$ cat config.mk
export PLATFORM = ihp-sg13g2
export DESIGN_NAME = fpga_status_led_ctrl
export DESIGN_NICKNAME = d
export VERILOG_FILES = /design/src/rtl/fpga_status_led_pkg.sv /design/src/rtl/fpga_led_channel.sv /design/src/rtl/fpga_status_led_ctrl.sv
export SDC_FILE = /design/constraint.sdc
export NUM_CORES = 1
export LEC_CHECK = 0
export BUFFER_PORTS_ARGS = -buffer_cell sg13g2_buf_1
export CAP_MARGIN = 20
export CORE_ASPECT_RATIO = 0.5
export CORE_MARGIN = 24
export CORE_UTILIZATION = 50
export DETAILED_ROUTE_END_ITERATION = 8
export PLACE_DENSITY = 0.7
export SLEW_MARGIN = 25
export SYNTH_ARGS = -nofsm -noshare
export SYNTH_HDL_FRONTEND = slang
export SYNTH_SLANG_ARGS = --single-unit
$ cat constraint.sdc
create_clock -name clk_i -period 6.79 [get_ports clk_i]
set_input_delay 1.358 -clock clk_i [delete_from_list [all_inputs] [get_ports clk_i]]
set_output_delay 1.358 -clock clk_i [all_outputs]
set_load 0.01 [all_outputs]
$ cat src/rtl/fpga_status_led_pkg.sv
// Shared types and reset defaults for the board-status LED controller.
package fpga_status_led_pkg;

    typedef enum logic [1:0] {
        LED_OFF   = 2'b00,
        LED_ON    = 2'b01,
        LED_BLINK = 2'b10,
        LED_PULSE = 2'b11
    } led_mode_e;

    typedef enum logic [1:0] {
        OVR_IDLE = 2'b00,
        OVR_PASS = 2'b01,
        OVR_FAIL = 2'b10
    } ovr_state_e;

    localparam int        LED_MODE_W     = 2;
    localparam led_mode_e CH0_RST_MODE   = LED_BLINK;
    localparam led_mode_e CHN_RST_MODE   = LED_OFF;
    localparam int        CHN_RST_PERIOD = 1;

endpackage

$ cat src/rtl/fpga_led_channel.sv
// One LED channel: runtime mode/period registers, ms counter, and event edge detect.
module fpga_led_channel
    import fpga_status_led_pkg::*;
#(
    parameter int        CNT_W      = 10,
    parameter led_mode_e RST_MODE   = LED_OFF,
    parameter int        RST_PERIOD = 1
) (
    input  logic                  clk_i,
    input  logic                  rst_i,
    input  logic                  tick_i,
    input  logic                  cfg_we_i,
    input  logic [LED_MODE_W-1:0] cfg_mode_i,
    input  logic [CNT_W-1:0]      cfg_period_i,
    input  logic                  event_i,
    output logic                  state_o
);

    led_mode_e        mode_q;
    logic [CNT_W-1:0] period_q;
    logic [CNT_W-1:0] cnt_q;
    logic [CNT_W-1:0] last_cnt;
    logic             evt_q;
    logic             evt_rise;

    // A zero period behaves as one, so the terminal count is never below zero.
    assign last_cnt = (period_q == '0) ? '0 : period_q - CNT_W'(1);
    assign evt_rise = event_i & ~evt_q;

    always_ff @(posedge clk_i or posedge rst_i) begin
        if (rst_i) begin
            mode_q   <= RST_MODE;
            period_q <= CNT_W'(RST_PERIOD);
            cnt_q    <= '0;
            state_o  <= 1'b0;
            evt_q    <= 1'b0;
        end else begin
            evt_q <= event_i;
            if (cfg_we_i) begin
                mode_q   <= led_mode_e'(cfg_mode_i);
                period_q <= cfg_period_i;
                cnt_q    <= '0;
                state_o  <= 1'b0;
            end else begin
                unique case (mode_q)
                    LED_OFF: begin
                        state_o <= 1'b0;
                        cnt_q   <= '0;
                    end
                    LED_ON: begin
                        state_o <= 1'b1;
                        cnt_q   <= '0;
                    end
                    LED_BLINK: begin
                        if (tick_i) begin
                            if (cnt_q == last_cnt) begin
                                cnt_q   <= '0;
                                state_o <= ~state_o;
                            end else begin
                                cnt_q <= cnt_q + CNT_W'(1);
                            end
                        end
                    end
                    LED_PULSE: begin
                        // A new edge restarts the pulse even if one is already running.
                        if (evt_rise) begin
                            state_o <= 1'b1;
                            cnt_q   <= '0;
                        end else if (state_o && tick_i) begin
                            if (cnt_q == last_cnt) begin
                                state_o <= 1'b0;
                                cnt_q   <= '0;
                            end else begin
                                cnt_q <= cnt_q + CNT_W'(1);
                            end
                        end
                    end
                endcase
            end
        end
    end

endmodule

$ cat src/rtl/fpga_status_led_ctrl.sv
// Board-status LED controller: shared ms prescaler, NUM_LED channels and a sticky
// program-exit override that shows pass (all lit) or fail (all blinking).
module fpga_status_led_ctrl
    import fpga_status_led_pkg::*;
#(
    parameter int NUM_LED        = 4,
    parameter int TICK_DIV       = 20000,
    parameter int CNT_W          = 10,
    parameter int DEF_PERIOD_MS  = 500,
    parameter int FAIL_PERIOD_MS = 100
) (
    input  logic                      clk_i,
    input  logic                      rst_i,
    input  logic                      cfg_we_i,
    input  logic [$clog2(NUM_LED):0]  cfg_idx_i,
    input  logic [LED_MODE_W-1:0]     cfg_mode_i,
    input  logic [CNT_W-1:0]          cfg_period_i,
    input  logic [NUM_LED-1:0]        event_i,
    input  logic                      exit_valid_i,
    input  logic [31:0]               exit_value_i,
    output logic [NUM_LED-1:0]        led_o,
    output logic                      tick_o,
    output logic                      override_o
);

    localparam int IDX_W  = $clog2(NUM_LED) + 1;
    localparam int PRE_W  = (TICK_DIV > 1) ? $clog2(TICK_DIV) : 1;
    localparam int FAIL_W = $clog2(FAIL_PERIOD_MS + 1);

    logic [PRE_W-1:0]   pre_cnt;
    logic               pre_wrap;
    logic [NUM_LED-1:0] ch_we;
    logic [NUM_LED-1:0] ch_state;
    ovr_state_e         ovr_q;
    ovr_state_e         ovr_nxt;
    logic               exit_q;
    logic               exit_rise;
    logic [FAIL_W-1:0]  fail_cnt;
    logic               fail_led;
    logic [NUM_LED-1:0] led_nxt;

    assign pre_wrap = (pre_cnt == PRE_W'(TICK_DIV - 1));

    always_ff @(posedge clk_i or posedge rst_i) begin
        if (rst_i) begin
            pre_cnt <= '0;
            tick_o  <= 1'b0;
        end else begin
            tick_o  <= pre_wrap;
            pre_cnt <= pre_wrap ? '0 : pre_cnt + PRE_W'(1);
        end
    end

    for (genvar n = 0; n < NUM_LED; n++) begin : g_ch
        assign ch_we[n] = cfg_we_i && (cfg_idx_i == IDX_W'(n));

        fpga_led_channel #(
            .CNT_W      (CNT_W),
            .RST_MODE   ((n == 0) ? CH0_RST_MODE : CHN_RST_MODE),
            .RST_PERIOD ((n == 0) ? DEF_PERIOD_MS : CHN_RST_PERIOD)
        ) u_ch (
            .clk_i        (clk_i),
            .rst_i        (rst_i),
            .tick_i       (tick_o),
            .cfg_we_i     (ch_we[n]),
            .cfg_mode_i   (cfg_mode_i),
            .cfg_period_i (cfg_period_i),
            .event_i      (event_i[n]),
            .state_o      (ch_state[n])
        );
    end

    assign exit_rise = exit_valid_i & ~exit_q;

    always_ff @(posedge clk_i or posedge rst_i) begin
        if (rst_i) begin
            ovr_q  <= OVR_IDLE;
            exit_q <= 1'b0;
        end else begin
            ovr_q  <= ovr_nxt;
            exit_q <= exit_valid_i;
        end
    end

    // Override is sticky: once PASS or FAIL is reached only reset leaves it.
    always_comb begin
        ovr_nxt = ovr_q;
        unique case (ovr_q)
            OVR_IDLE: begin
                if (exit_rise) begin
                    ovr_nxt = (exit_value_i == 32'd0) ? OVR_PASS : OVR_FAIL;
                end
            end
            OVR_PASS: ovr_nxt = OVR_PASS;
            OVR_FAIL: ovr_nxt = OVR_FAIL;
            default:  ovr_nxt = OVR_IDLE;
        endcase
    end

    // Held at "lit, count 0" until FAIL is entered so the fail blink starts lit.
    always_ff @(posedge clk_i or posedge rst_i) begin
        if (rst_i) begin
            fail_cnt <= '0;
            fail_led <= 1'b0;
        end else if (ovr_q != OVR_FAIL) begin
            fail_cnt <= '0;
            fail_led <= 1'b1;
        end else if (tick_o) begin
            if (fail_cnt == FAIL_W'(FAIL_PERIOD_MS - 1)) begin
                fail_cnt <= '0;
                fail_led <= ~fail_led;
            end else begin
                fail_cnt <= fail_cnt + FAIL_W'(1);
            end
        end
    end

    always_comb begin
        led_nxt = ch_state;
        unique case (ovr_q)
            OVR_PASS: led_nxt = '1;
            OVR_FAIL: led_nxt = {NUM_LED{fail_led}};
            default:  led_nxt = ch_state;
        endcase
    end

    always_ff @(posedge clk_i or posedge rst_i) begin
        if (rst_i) begin
            led_o <= '0;
        end else begin
            led_o <= led_nxt;
        end
    end

    assign override_o = (ovr_q != OVR_IDLE);

endmodule

# Yosys cells after proc, flatten, opt, wreduce, memory -nomap -nowiden
# Cells that the tools add are included.
[op_classes]
addsub = 10
eq_ne = 41
n_mux = 67
n_bitwise = 15
n_reduce_logical = 35
[ops]
columns = ["op", "count"]
rows = [
  ["2-to-1 mux 10 bit", 24],
  ["one-hot mux 10 bit (3 select lines)", 4],
  ["adder 10 x 1 -> 10 bit, second input constant", 4],
  ["== test 10 bit", 4],
  ["logical NOT 10 bit", 4],
  ["subtractor 10 x 1 -> 10 bit, second input constant", 4],
  ["logical NOT 32 bit", 1],
  ["inequality test 4 x 1 -> 1 bit, second input constant", 8],
  ["2-to-1 mux 1 bit", 27],
  ["2-to-1 mux 7 bit", 3],
  ["== test 2 bit, second input constant", 9],
  ["one-hot mux 1 bit (4 select lines)", 4],
  ["AND reduction 4 bit", 4],
  ["adder 15 x 1 -> 15 bit, second input constant", 1],
  ["== test 15 bit, second input constant", 1],
  ["2-to-1 mux 15 bit", 1],
  ["inequality test 3 x 1 -> 1 bit, second input constant", 4],
  ["inequality test 3 x 2 -> 1 bit, second input constant", 4],
  ["== test 2 x 1 -> 1 bit, second input constant", 5],
  ["logical NOT 2 bit", 5],
  ["NOT 1 bit", 10],
  ["AND reduction 2 bit", 5],
  ["logical AND 1 bit", 8],
  ["one-hot mux 4 bit (2 select lines)", 1],
  ["11 further kinds", 23],
]
[totals]
register_bits = 127
wordCells = 195

# Longest topological paths before layout
# Gate-level depths: netlist of run 1.
[logic_depth]
word_depth = 8
depth_mapped = 11
mapped_depth_nobuf = 8

# By module
# From an unflattened synthesis of run 1, not the netlist that was laid out.
[unflattened]
hier_cells = 915
area_unflattened_um2 = 14269.3
[modules_own_cells]
columns = ["module", "n_inst", "cells_per_inst", "area_per_inst_um2"]
rows = [
  ["fpga_led_channel at g_ch[1].u_ch ...", 3, 185, 2828.4],
  ["fpga_led_channel at g_ch[0].u_ch", 1, 207, 3048.0],
  ["fpga_status_led_ctrl", 1, 153, 2736.1],
]

# Worst setup path before layout of run 1
# No wires, ideal clock.
[synth_timing]
path_kind = "input -> register"
start = "input port cfg_we_i"
end = "register g_ch[3].u_ch.cnt_q[8]"
setup_ns = 0.119
t_arrival_ns = 2.466
required_time_ns = 6.671
path_slack_ns = 4.205
path_stages = 11
n_path_buf = 3
path_cell_list = "nor2b_2 -> nand3_1 -> buf_1 -> nand4_1 -> buf_2 -> and4_1 -> nand4_1 -> or4_1 -> nand4_1 -> buf_8 -> nor2_2"
[synth_via]
elab_chain_len = 3
elab_cells_between_ends = 5
classes_between = "eq/ne (2); mux (1); reduce/logical (2)"
[synth_lines]
columns = ["item", "line_no", "text"]
rows = [
  ["from (decl)", "fpga_status_led_ctrl.sv:14", "input logic cfg_we_i,"],
  ["logical AND 1 bit *", "fpga_status_led_ctrl.sv:55", "assign ch_we[n] = cfg_we_i && (cfg_idx_i == IDX_W'(n));"],
  ["inequality test 4 x 1 -> 1 bit (no source line) / inequality test 3 x 2 -> 1 bit (equally long branches)", "--", ""],
  ["AND reduction 2 bit (no source line)", "--", ""],
  ["to (signal assigned)", "fpga_led_channel.sv:60", "cnt_q <= cnt_q + CNT_W'(1);"],
  ["to (signal assigned)", "fpga_led_channel.sv:74", "cnt_q <= cnt_q + CNT_W'(1);"],
  ["to (decl)", "fpga_led_channel.sv:21", "logic [CNT_W-1:0] cnt_q;"],
]
# Every way passes the cells marked *; elsewhere a longest branch is shown, timed or not.
# A chain may end at the register's enable or synchronous reset.

# Worst setup path in the final report of run 1
[layout_timing]
start = "input port cfg_we_i"
end = "register g_ch[3].u_ch.cnt_q[6]"
# The elaborated chain is that of the path after synthesis.

==> results of run 1 <==
[power by group through the flow]
stage | sequential, mW | combinational [mW] | clock [mW]
3_3_place_gp | 1.18 | 0.269 | 0
2_1_floorplan | 1.14 | 0.284 | 0
5_1_grt | 1.19 | 0.311 | 1.02
4_1_cts | 1.18 | 0.278 | 0.982
3_5_place_dp | 1.18 | 0.275 | 0
6_report | 1.18 | 0.281 | 0.976
[per-layer routing]
layer	vias to the layer above	share of wire, %
Metal5	-	0
Metal3	126	44
Metal4	0	2.6
Metal1	3132	-
Metal2	2655	53
[cell families after synthesis]
family	count (synthesis)	share of synthesized area [%]
AND/OR/NAND/NOR	347	23.7
AO/OA/AOI/OAI	135	9.69
flip-flops	127	45.2
buffers and inverters	124	7.57
XOR/XNOR	80	8.44
multiplexers	41	5.42
[state kept, by name, indices dropped and copies added, names as in the netlist, 2 cells and up]
signal / flops
led_o: 4
g_ch.u_ch.state_o: 4
pre_cnt: 15
g_ch.u_ch.mode_q: 8
fail_cnt: 7
g_ch.u_ch.evt_q: 4
g_ch.u_ch.period_q: 40
ovr_q: 2
g_ch.u_ch.cnt_q: 40
[worst max-delay path, stage by stage]
cell	delay (ns)
sg13g2_buf_1	0.06
sg13g2_nor2b_2	0.15
sg13g2_nand3_1	0.36
sg13g2_nand4_1	0.24
sg13g2_and4_1	0.20
sg13g2_nand4_1	0.08
sg13g2_or4_1	0.26
sg13g2_nand4_1	0.11
sg13g2_buf_1	0.26
sg13g2_nor2_2	0.08
[cells in the mapped netlist, types with 21 or more instances]
master	number	area [sq um]
sg13g2_dfrbpq_1	127	6220
sg13g2_nor2_1	73	530
sg13g2_o21ai_1	61	553
sg13g2_nand2_1	60	435
sg13g2_xnor2_1	55	798
sg13g2_inv_1	49	267
sg13g2_a21oi_1	43	390
sg13g2_buf_1	42	305
sg13g2_mux2_1	40	726
sg13g2_nand4_1	29	316
sg13g2_nand3_1	28	254
sg13g2_xor2_1	25	363
sg13g2_and2_1	21	191
[final timing paths]
check                                                          start                                end  slack, ns  cells after the start
worst max-delay path                                        cfg_we_i  g_ch[3].u_ch.cnt_q[6]$_DFFE_PP0P_       3.88                     10
worst min-delay path                            pre_cnt[4]$_DFF_PP0_               pre_cnt[4]$_DFF_PP0_       0.28                      1
worst max register to register  g_ch[3].u_ch.period_q[6]$_DFFE_PP0P_  g_ch[3].u_ch.cnt_q[6]$_DFFE_PP0P_       4.76                      9
worst min register to register                  pre_cnt[4]$_DFF_PP0_               pre_cnt[4]$_DFF_PP0_       0.28                      1
max in group asynchronous                                      rst_i  g_ch[1].u_ch.cnt_q[3]$_DFFE_PP0P_       4.41                      6
min in group asynchronous                                      rst_i               fail_led$_DFFE_PP0P_       1.34                      2
[stage by stage]
| stage | setup slack [ns] | power, mW | std cells | utilization [%] |
|---|---|---|---|---|
| global route | 3.77 | 2.52 | 928 | 57.3 |
| global placement | 3.57 | 1.45 | 878 | 51.6 |
| finish | 3.88 | 2.43 | 928 | 57.3 |
| floorplan | 3.05 | 1.43 | 854 | - |
| CTS | 3.90 | 2.44 | 928 | 57.3 |
| detailed placement | 3.52 | 1.46 | 878 | 51.6 |
[layout make-up]
type / instances / area, sq um
fill: 1407 / 11300
multi-input combinational: 603 / 6500
sequential: 127 / 6220
clock buffer: 49 / 1500
timing repair buffer: 99 / 719
inverter: 49 / 267
clock inverter: 1 / 5.44
==> qor.yml, run 1 <==
sta:
  finalClockSkew_ns: 0.00732
  fmax_ghz: 0.344
  setup_viol: 0
  final-hold-violation-count: 0
  period_minus_slack_ns: 2.91
  unrepaired_setup_endpoints_after_global_routing: "false"
  fin_tns_setup_ns: 0
  slew_headroom_pct: 70.8
  worst_slew_pin_slew_ns: 0.732
  worst_hold_slack_ns: 0.281
  layout_worst_path_cycle_share_pct: 42.8
  drv_fanout: 1
  max_slew_violations: 0
logic_synthesis:
  ys_dominant_reg_cell: "sg13g2_dfrbpq_1"
  ys_seq_area_share_pct: 45.2
  synthesis.area_sq_um: 13800
  post_synth.cell_area_avg_sq_um: 16.1
  yosys.cell_types.count: 40
  synth-seq-cells: 127
  mappedNetlistNets: 909
  yosysWarnings: 1
  synthesized_instance_count: 854
drt:
  metal2_routed_wirelength_after_detailed_routing_um: 12600
  routed-wl-metal3_um: 10600
  detailroute.wirelength.metal4_um: 625
  first_iter_violations: 387
  wl_um: 23800
  detail-route-antenna-nets: 0
  drt_first_pass_iters: 5
  wl_per_cell_um: 25.6
  num_vias: 5913
  post-route-drc-count: 0
  drt-vias-per-instance: 6.37
global_route:
  grt_busiest_layer: "Metal2"
  use_metal3_pct: 10.8
  residual_overflow_from_global_routing: 0
  first_global_vias: 6014
  grt_antenna_before_repair: 0
  global_route.usage.metal4_pct: 0.191
  gr-usage-all-layers_pct: 6.86
  wire_length_of_the_first_global_routing_pass_um: 38500
  gr-usage-metal2_pct: 17.3
  grt_max_degree: 17
placement:
  detailedPlacementHpwl_um: 17800
  place.port_buffers: 60
  routabilityCongestion: 0.574
  detailed_place.area_sq_um: 13700
power_and_ir_drop:
  peakVddDrop_mv: 1.83
  pwr-share-clk_pct: 40.1
  leakage_power_of_the_design_nw: 801
  netSwitchingFraction_pct: 20.4
  total_switching_power_mw: 0.496
  p_int_mw: 1.94
  power_density_nw_per_um2: 160
  power.combinational.fraction_pct: 11.5
  seq_power_share_pct: 48.3
floorplan:
  rows: 30
  initial_core_util_pct: 51.8
  die_y_um: 165
  design.portCount: 61
  tapcell.inserted: 0
  chipWidth_um: 283
  dieArea_sq_um: 46700
  core_sq_um: 26600
critical_path:
  timing.critical_path.to_type: "flop"
  critical_path.max_fanout: 8
  timing_worst_setup_path_type: "in2reg"
  worstSetupStartpointType: "input port"
  critical_path_arrival_ns: 3.14
  required_ns: 7.03
hold_path:
  min-delay-path-class: "reg2reg"
finish:
  design_area_sq_um: 15200
  antenna_diode_count: 0
  syn_to_final_growth_pct: 10.6
  drive_gt1_share_pct: 8.51
  layout.cells.most_common_list: "127 x sg13g2_dfrbpq_1, 99 x sg13g2_buf_1, 73 x sg13g2_nor2_1"
  layout.cells.most_common: "sg13g2_dfrbpq_1"
  final_net_count: 984
clock_network:
  cts-buffers-inserted: 49
  ctsHoldBuffers: 0
  post_cts.resized_instances: 0
  cts.clk_slew.worst_paths_ns: 0.02
  master_cell_of_the_clock_root_buffer: "sg13g2_buf_8"
  clk_path_buf_depth: 3
  tritoncts_num_sinks: 127
  clock_tree_from_tritoncts: "done"
  post_cts.repair.setup_buffers: 0
  clkLatencyLatePin_ns: 0.37
  h-tree-depth: 5
outcome:
  run_status: "finished, violations left"
  violated_checks: "max-fanout violations"
flow_run:
  number_of_max_capacitance_violations_reported: 0
Power figures use the tool's default switching activity.
==> run 2: changes to the inputs <==
--- a/config.mk
+++ b/config.mk
@@ -5,6 +5,7 @@
 export SDC_FILE = /design/constraint.sdc
 export NUM_CORES = 1
 export LEC_CHECK = 0
+export ABC_AREA = 1
 export BUFFER_PORTS_ARGS = -buffer_cell sg13g2_buf_1
 export CAP_MARGIN = 20
 export CORE_ASPECT_RATIO = 0.5
==> constraint.sdc (replaced) <==
create_clock -name clk_i -period 3 [get_ports clk_i]
set_input_delay 0.6 -clock clk_i [delete_from_list [all_inputs] [get_ports clk_i]]
set_output_delay 0.6 -clock clk_i [all_outputs]
set_load 0.01 [all_outputs]
==> qor.yml, run 2 <==
outcome:
  run_status: "finished, violations left"
  violated_checks: "max-fanout violations"
logic_synthesis:
  synthesis.area_sq_um: 12800
  synth_top_cell_by_area: "sg13g2_dfrbpq_1"
  synth.area.top_cells: "sg13g2_dfrbpq_1 49%, sg13g2_nand2_1 8.3%, sg13g2_xnor2_1 7.3%, sg13g2_o21ai_1 4.4%, sg13g2_inv_1 4.3%"
  ys_seq_area_share_pct: 48.8
  synthesized_instance_count: 843
  ys_dominant_reg_cell: "sg13g2_dfrbpq_1"
  netlist.area_leader.share_pct: 48.8
  yosysWarnings: 1
  synth-seq-cells: 127
  post_synth.cell_area_avg_sq_um: 15.1
  netlist_top_cells_count: "145 x sg13g2_nand2_1, 127 x sg13g2_dfrbpq_1, 101 x sg13g2_inv_1"
  yosys.cell_types.count: 31
  mappedNetlistNets: 898
  yosysMostFrequentCell: "sg13g2_nand2_1"
placement:
  place_worst_setup_slack_ns: 0.630
  numPlacedInstances: 925
  detailed_place.area_sq_um: 13200
  detailedPlacementHpwl_um: 16200
  routabilityCongestion: 0.464
  place.port_buffers: 60
sta:
  max_slew_violations: 0
  fin_tns_setup_ns: 0
  worst_slew_pin_slew_ns: 0.444
  fmax_ghz: 0.422
  final.setup.worst_slack_ns: 0.629
  final-hold-violation-count: 0
  drv_fanout: 1
  finalClockSkew_ns: 0.00755
  unrepaired_setup_endpoints_after_global_routing: "false"
  layout_worst_path_cycle_share_pct: 79.0
  slew_headroom_pct: 82.3
  worst_hold_slack_ns: 0.267
  period_minus_slack_ns: 2.37
  setup_viol: 0
power_and_ir_drop:
  leakage_power_of_the_design_nw: 715
  design_power_total_mw: 5.64
  peakVddDrop_mv: 7.56
  power_density_nw_per_um2: 383
clock_network:
  post_cts.resized_instances: 0
  cts-buffers-inserted: 49
  h-tree-depth: 5
  clkLatencyLatePin_ns: 0.37
  master_cell_of_the_clock_root_buffer: "sg13g2_buf_8"
  clk_path_buf_depth: 3
  tritoncts_num_sinks: 127
  post_cts.repair.setup_buffers: 0
  ctsHoldBuffers: 0
  clock_tree_from_tritoncts: "done"
  cts.clk_slew.worst_paths_ns: 0.03
critical_path:
  path_common_cell: "sg13g2_nand2_2"
  timing.critical_path.to_type: "flop"
  worstReg2RegStart: "g_ch[1].u_ch.period_q[0]$_DFFE_PP1P_"
  worst_path_max_delay_cell: "sg13g2_dfrbpq_1"
  worstSetupStartpointType: "flop"
  critical_path.max_fanout: 8
  critical_path_arrival_ns: 2.61
  critical_path.startpoint: "g_ch[1].u_ch.period_q[0]$_DFFE_PP1P_"
  critical_path.max_stage_delay_ns: 0.29
  critical_path.cell_chain: "inv_8 > nor3_2 > nand4_1 > nor3_2 > nand3_1 > buf_1 > nand3_1 > nand2_2 > nor2_2 > nand2_1 > nor2b_1 > nand2_2 > nand2_2 > nand2_2 > inv_8 > buf_1 > nor2_2"
  required_ns: 3.24
  timing_worst_setup_path_type: "reg2reg"
global_route:
  gr-usage-all-layers_pct: 6.56
  grt_antenna_before_repair: 0
  first_global_vias: 5641
  wire_length_of_the_first_global_routing_pass_um: 34800
  residual_overflow_from_global_routing: 0
  grt_max_degree: 17
finish:
  layout.cells.most_common: "sg13g2_nand2_1"
  antenna_diode_count: 0
  biggestRegsByFlops: "g_ch.u_ch.cnt_q (40), g_ch.u_ch.period_q (40), pre_cnt (15)"
  drive_gt1_share_pct: 12.5
  final_net_count: 1031
  design_area_sq_um: 14700
  final-instance-count-excl-fill: 975
  post-route-util_pct: 59.6
  layout.cells.most_common_list: "145 x sg13g2_nand2_1, 127 x sg13g2_dfrbpq_1, 102 x sg13g2_inv_1, 102 x sg13g2_buf_1, 71 x sg13g2_nor2_1"
  syn_to_final_growth_pct: 15.6
floorplan:
  tapcell.inserted: 0
  core_sq_um: 24700
  chipWidth_um: 274
  dieArea_sq_um: 44100
  rows: 29
  die_y_um: 161
  initial_core_util_pct: 51.6
  design.portCount: 61
flow_run:
  number_of_max_capacitance_violations_reported: 0
drt:
  post-route-drc-count: 0
  drt-vias-per-instance: 5.71
  detail-route-antenna-nets: 0
  wl_per_cell_um: 21.9
  num_vias: 5566
  drt_first_pass_iters: 4
  first_iter_violations: 275
  wl_um: 21400
hold_path:
  min-delay-path-class: "reg2reg"
  hold_path_startpoint: "pre_cnt[1]$_DFF_PP0_"
-- run 2: layout make-up --
cell class / instances / area, sq um
Clock buffer: 49 / 1500
Clock inverter: 1 / 5.44
Fill cell: 1308 / 9990
Inverter: 109 / 648
Multi-Input combinational cell: 587 / 5620
Sequential cell: 127 / 6220
Timing Repair Buffer: 102 / 740
-- run 2: critical path: cells and delay by family (launching register included) --
kind	cells	cell delay, ns
DFF	1	0.29
and+or+nand+nor	13	1.46
buffers and inverters	4	0.48
-- run 2: final timing paths --
check / to / cells after the start / slack [ns]
max in group asynchronous: g_ch[0].u_ch.period_q[4]$_DFFE_PP1P_ / 5 / 1.62
max reg2reg: g_ch[1].u_ch.cnt_q[6]$_DFFE_PP0P_ / 17 / 0.63
max: g_ch[1].u_ch.cnt_q[6]$_DFFE_PP0P_ / 17 / 0.63
min reg2reg: pre_cnt[1]$_DFF_PP0_ / 1 / 0.27
min in group asynchronous: pre_cnt[4]$_DFF_PP0_ / 2 / 0.55
min: pre_cnt[1]$_DFF_PP0_ / 1 / 0.27
-- run 2: metal layers --
layer   vias up  routed length (um)  global-route usage, %
Metal5        -                   0                      0
Metal4        0                 368                      0
Metal3       82                8840                   9.99
Metal2     2427               12200                   17.1
Metal1     3057                   -                      -
-- run 2: cells by family after synthesis --
kind of cell	share of synthesized area, %
AOI/OAI and AO/OA	7.37
xor gates and xnor gates	8.99
buffers and inverters	7.14
DFF	48.8
and+or+nand+nor	27.7
-- run 2: where the power goes --
group / switching (mW) / internal (mW)
logic: 0.447 / 0.308
clock network: 0.627 / 1.58
registers: 0.111 / 2.57
total: 1.19 / 4.46
==> run 3: changes to the inputs <==
--- a/config.mk
+++ b/config.mk
@@ -5,7 +5,7 @@
 export SDC_FILE = /design/constraint.sdc
 export NUM_CORES = 1
 export LEC_CHECK = 0
-export ABC_AREA = 1
+export ABC_AREA = 0
 export BUFFER_PORTS_ARGS = -buffer_cell sg13g2_buf_1
 export CAP_MARGIN = 20
 export CORE_ASPECT_RATIO = 0.5
==> constraint.sdc (replaced) <==
create_clock -name clk_i -period 2.4 [get_ports clk_i]
set_input_delay 0.48 -clock clk_i [delete_from_list [all_inputs] [get_ports clk_i]]
set_output_delay 0.48 -clock clk_i [all_outputs]
set_load 0.01 [all_outputs]
==> qor.yml, run 3 (synthesis gave the netlist of run 1 again) <==
outcome:
  run_status: "finished, violations left"
  violated_checks: "max-fanout violations"
floorplan:
  core_sq_um: 26600
  rows: 30
  dieArea_sq_um: 46700
  die_y_um: 165
  initial_core_util_pct: 51.8
  tapcell.inserted: 0
  chipWidth_um: 283
  design.portCount: 61
global_route:
  grt_antenna_before_repair: 0
  gr-usage-all-layers_pct: 6.95
  first_global_vias: 6179
  wire_length_of_the_first_global_routing_pass_um: 38900
  residual_overflow_from_global_routing: 0
  grt_max_degree: 17
clock_network:
  cts-buffers-inserted: 49
  clk_path_buf_depth: 3
  ctsHoldBuffers: 0
  h-tree-depth: 5
  clkLatencyLatePin_ns: 0.37
  cts.clk_slew.worst_paths_ns: 0.02
  post_cts.resized_instances: 0
  tritoncts_num_sinks: 127
  post_cts.repair.setup_buffers: 0
  clock_tree_from_tritoncts: "done"
  master_cell_of_the_clock_root_buffer: "sg13g2_buf_8"
critical_path:
  timing.critical_path.to_type: "flop"
  critical_path.max_fanout: 6
  critical_path.cell_chain: "nor2b_2 > nand4_1 > o21ai_1 > a22oi_1 > nor4_1 > nand4_1 > nand4_1 > buf_1 > nor2_1"
  timing_worst_setup_path_type: "reg2reg"
  critical_path_arrival_ns: 2.07
  path_common_cell: "sg13g2_nand4_1"
  critical_path.max_stage_delay_ns: 0.24
  worstSetupStartpointType: "flop"
  worst_path_max_delay_cell: "sg13g2_dfrbpq_1"
  required_ns: 2.64
drt:
  drt_first_pass_iters: 5
  num_vias: 5957
  first_iter_violations: 350
  post-route-drc-count: 0
  wl_um: 23900
  drt-vias-per-instance: 6.39
  detail-route-antenna-nets: 0
  wl_per_cell_um: 25.6
finish:
  syn_to_final_growth_pct: 10.8
  final_net_count: 988
  layout.cells.most_common: "sg13g2_dfrbpq_1"
  biggestRegsByFlops: "g_ch.u_ch.cnt_q (40), g_ch.u_ch.period_q (40), pre_cnt (15)"
  fillCellCount: 1392
  layout.cells.most_common_list: "127 x sg13g2_dfrbpq_1, 101 x sg13g2_buf_1, 73 x sg13g2_nor2_1"
  antenna_diode_count: 0
  drive_gt1_share_pct: 8.80
power_and_ir_drop:
  power_density_nw_per_um2: 452
  leakage_power_of_the_design_nw: 804
  peakVddDrop_mv: 12.2
sta:
  finalClockSkew_ns: 0.00541
  layout_worst_path_cycle_share_pct: 76.1
  slew_headroom_pct: 85.3
  drv_fanout: 1
  worst_slew_pin_slew_ns: 0.368
  fin_tns_setup_ns: 0
  fmax_ghz: 0.548
  period_minus_slack_ns: 1.83
  unrepaired_setup_endpoints_after_global_routing: "false"
  setup_viol: 0
  worst_hold_slack_ns: 0.207
  final-hold-violation-count: 0
  max_slew_violations: 0
placement:
  detailedPlacementHpwl_um: 17700
  routabilityCongestion: 0.586
  place.port_buffers: 60
flow_run:
  number_of_max_capacitance_violations_reported: 0
hold_path:
  min-delay-path-class: "in2reg"
-- run 3: cell count changes in the layout (fill, tap and decap cells not counted), moves of 18 or more --
| cell | delta |
|---|---|
| sg13g2_nand2_1 | -85 |
| sg13g2_mux2_1 | +40 |
| sg13g2_inv_1 | -53 |
| sg13g2_nand3_1 | -19 |
| sg13g2_and2_1 | +18 |
| sg13g2_nand2_2 | -25 |
-- run 3: worst max-delay path, delay by kind of cell, from the launching register on --
kind	cells	cell delay, ns
AND/OR/NAND/NOR	6	1.07
flip-flops	1	0.24
AO/OA/AOI/OAI	2	0.23
buffers and inverters	1	0.17
-- run 3: final timing paths --
path,startpoint,endpoint,slack [ns],cells after the start
min reg2reg,pre_cnt[3]$_DFF_PP0_,pre_cnt[3]$_DFF_PP0_,0.28,1
max in group asynchronous,rst_i,g_ch[3].u_ch.period_q[0]$_DFFE_PP1P_,1.37,5
min,event_i[1],g_ch[1].u_ch.evt_q$_DFF_PP0_,0.21,1
max,g_ch[2].u_ch.period_q[0]$_DFFE_PP1P_,g_ch[2].u_ch.cnt_q[4]$_DFFE_PP0P_,0.57,9
max reg2reg,g_ch[2].u_ch.period_q[0]$_DFFE_PP1P_,g_ch[2].u_ch.cnt_q[4]$_DFFE_PP0P_,0.57,9
min in group asynchronous,rst_i,g_ch[0].u_ch.period_q[4]$_DFFE_PP1P_,0.53,3
-- run 3: layer usage --
metal / wire length (um) / vias to the layer above / GRT usage [%]
Metal1: - / 3147 / -
Metal2: 12600 / 2711 / 17.5
Metal3: 10800 / 91 / 11.1
Metal4: 436 / 8 / 0
Metal5: 25 / - / 0
-- run 3: layout make-up --
class | count | area [sq um] | share of cell area, %
repair buffers | 103 | 751 | 4.93
clock buffers | 49 | 1500 | 9.86
multi-input cells | 603 | 6500 | 42.6
flip-flops and latches | 127 | 6220 | 40.8
clock inverters | 1 | 5.44 | 0.0357
inverters | 49 | 269 | 1.76
-- run 3: report_power, final --
part	internal, mW	switching, mW	total [mW]
Combinational	0.381	0.415	0.796
Sequential	3.13	0.196	3.32
Clock	1.97	0.803	2.78
Total	5.48	1.41	6.90
-- run 3: per-stage QoR --
step | std cells | instance area [sq um] | utilization, % | worst slack, ns | total power, mW
after floorplan | 854 | 13800 | - | 0.600 | 4.02
after detailed placement | 882 | 13700 | 51.7 | 0.357 | 4.13
final | 932 | 15200 | 57.4 | 0.574 | 6.90
after global routing | 932 | 15200 | 57.4 | 0.390 | 7.16
after global placement | 882 | 13700 | 51.7 | 0.372 | 4.10
after CTS | 932 | 15200 | 57.4 | 0.573 | 6.91
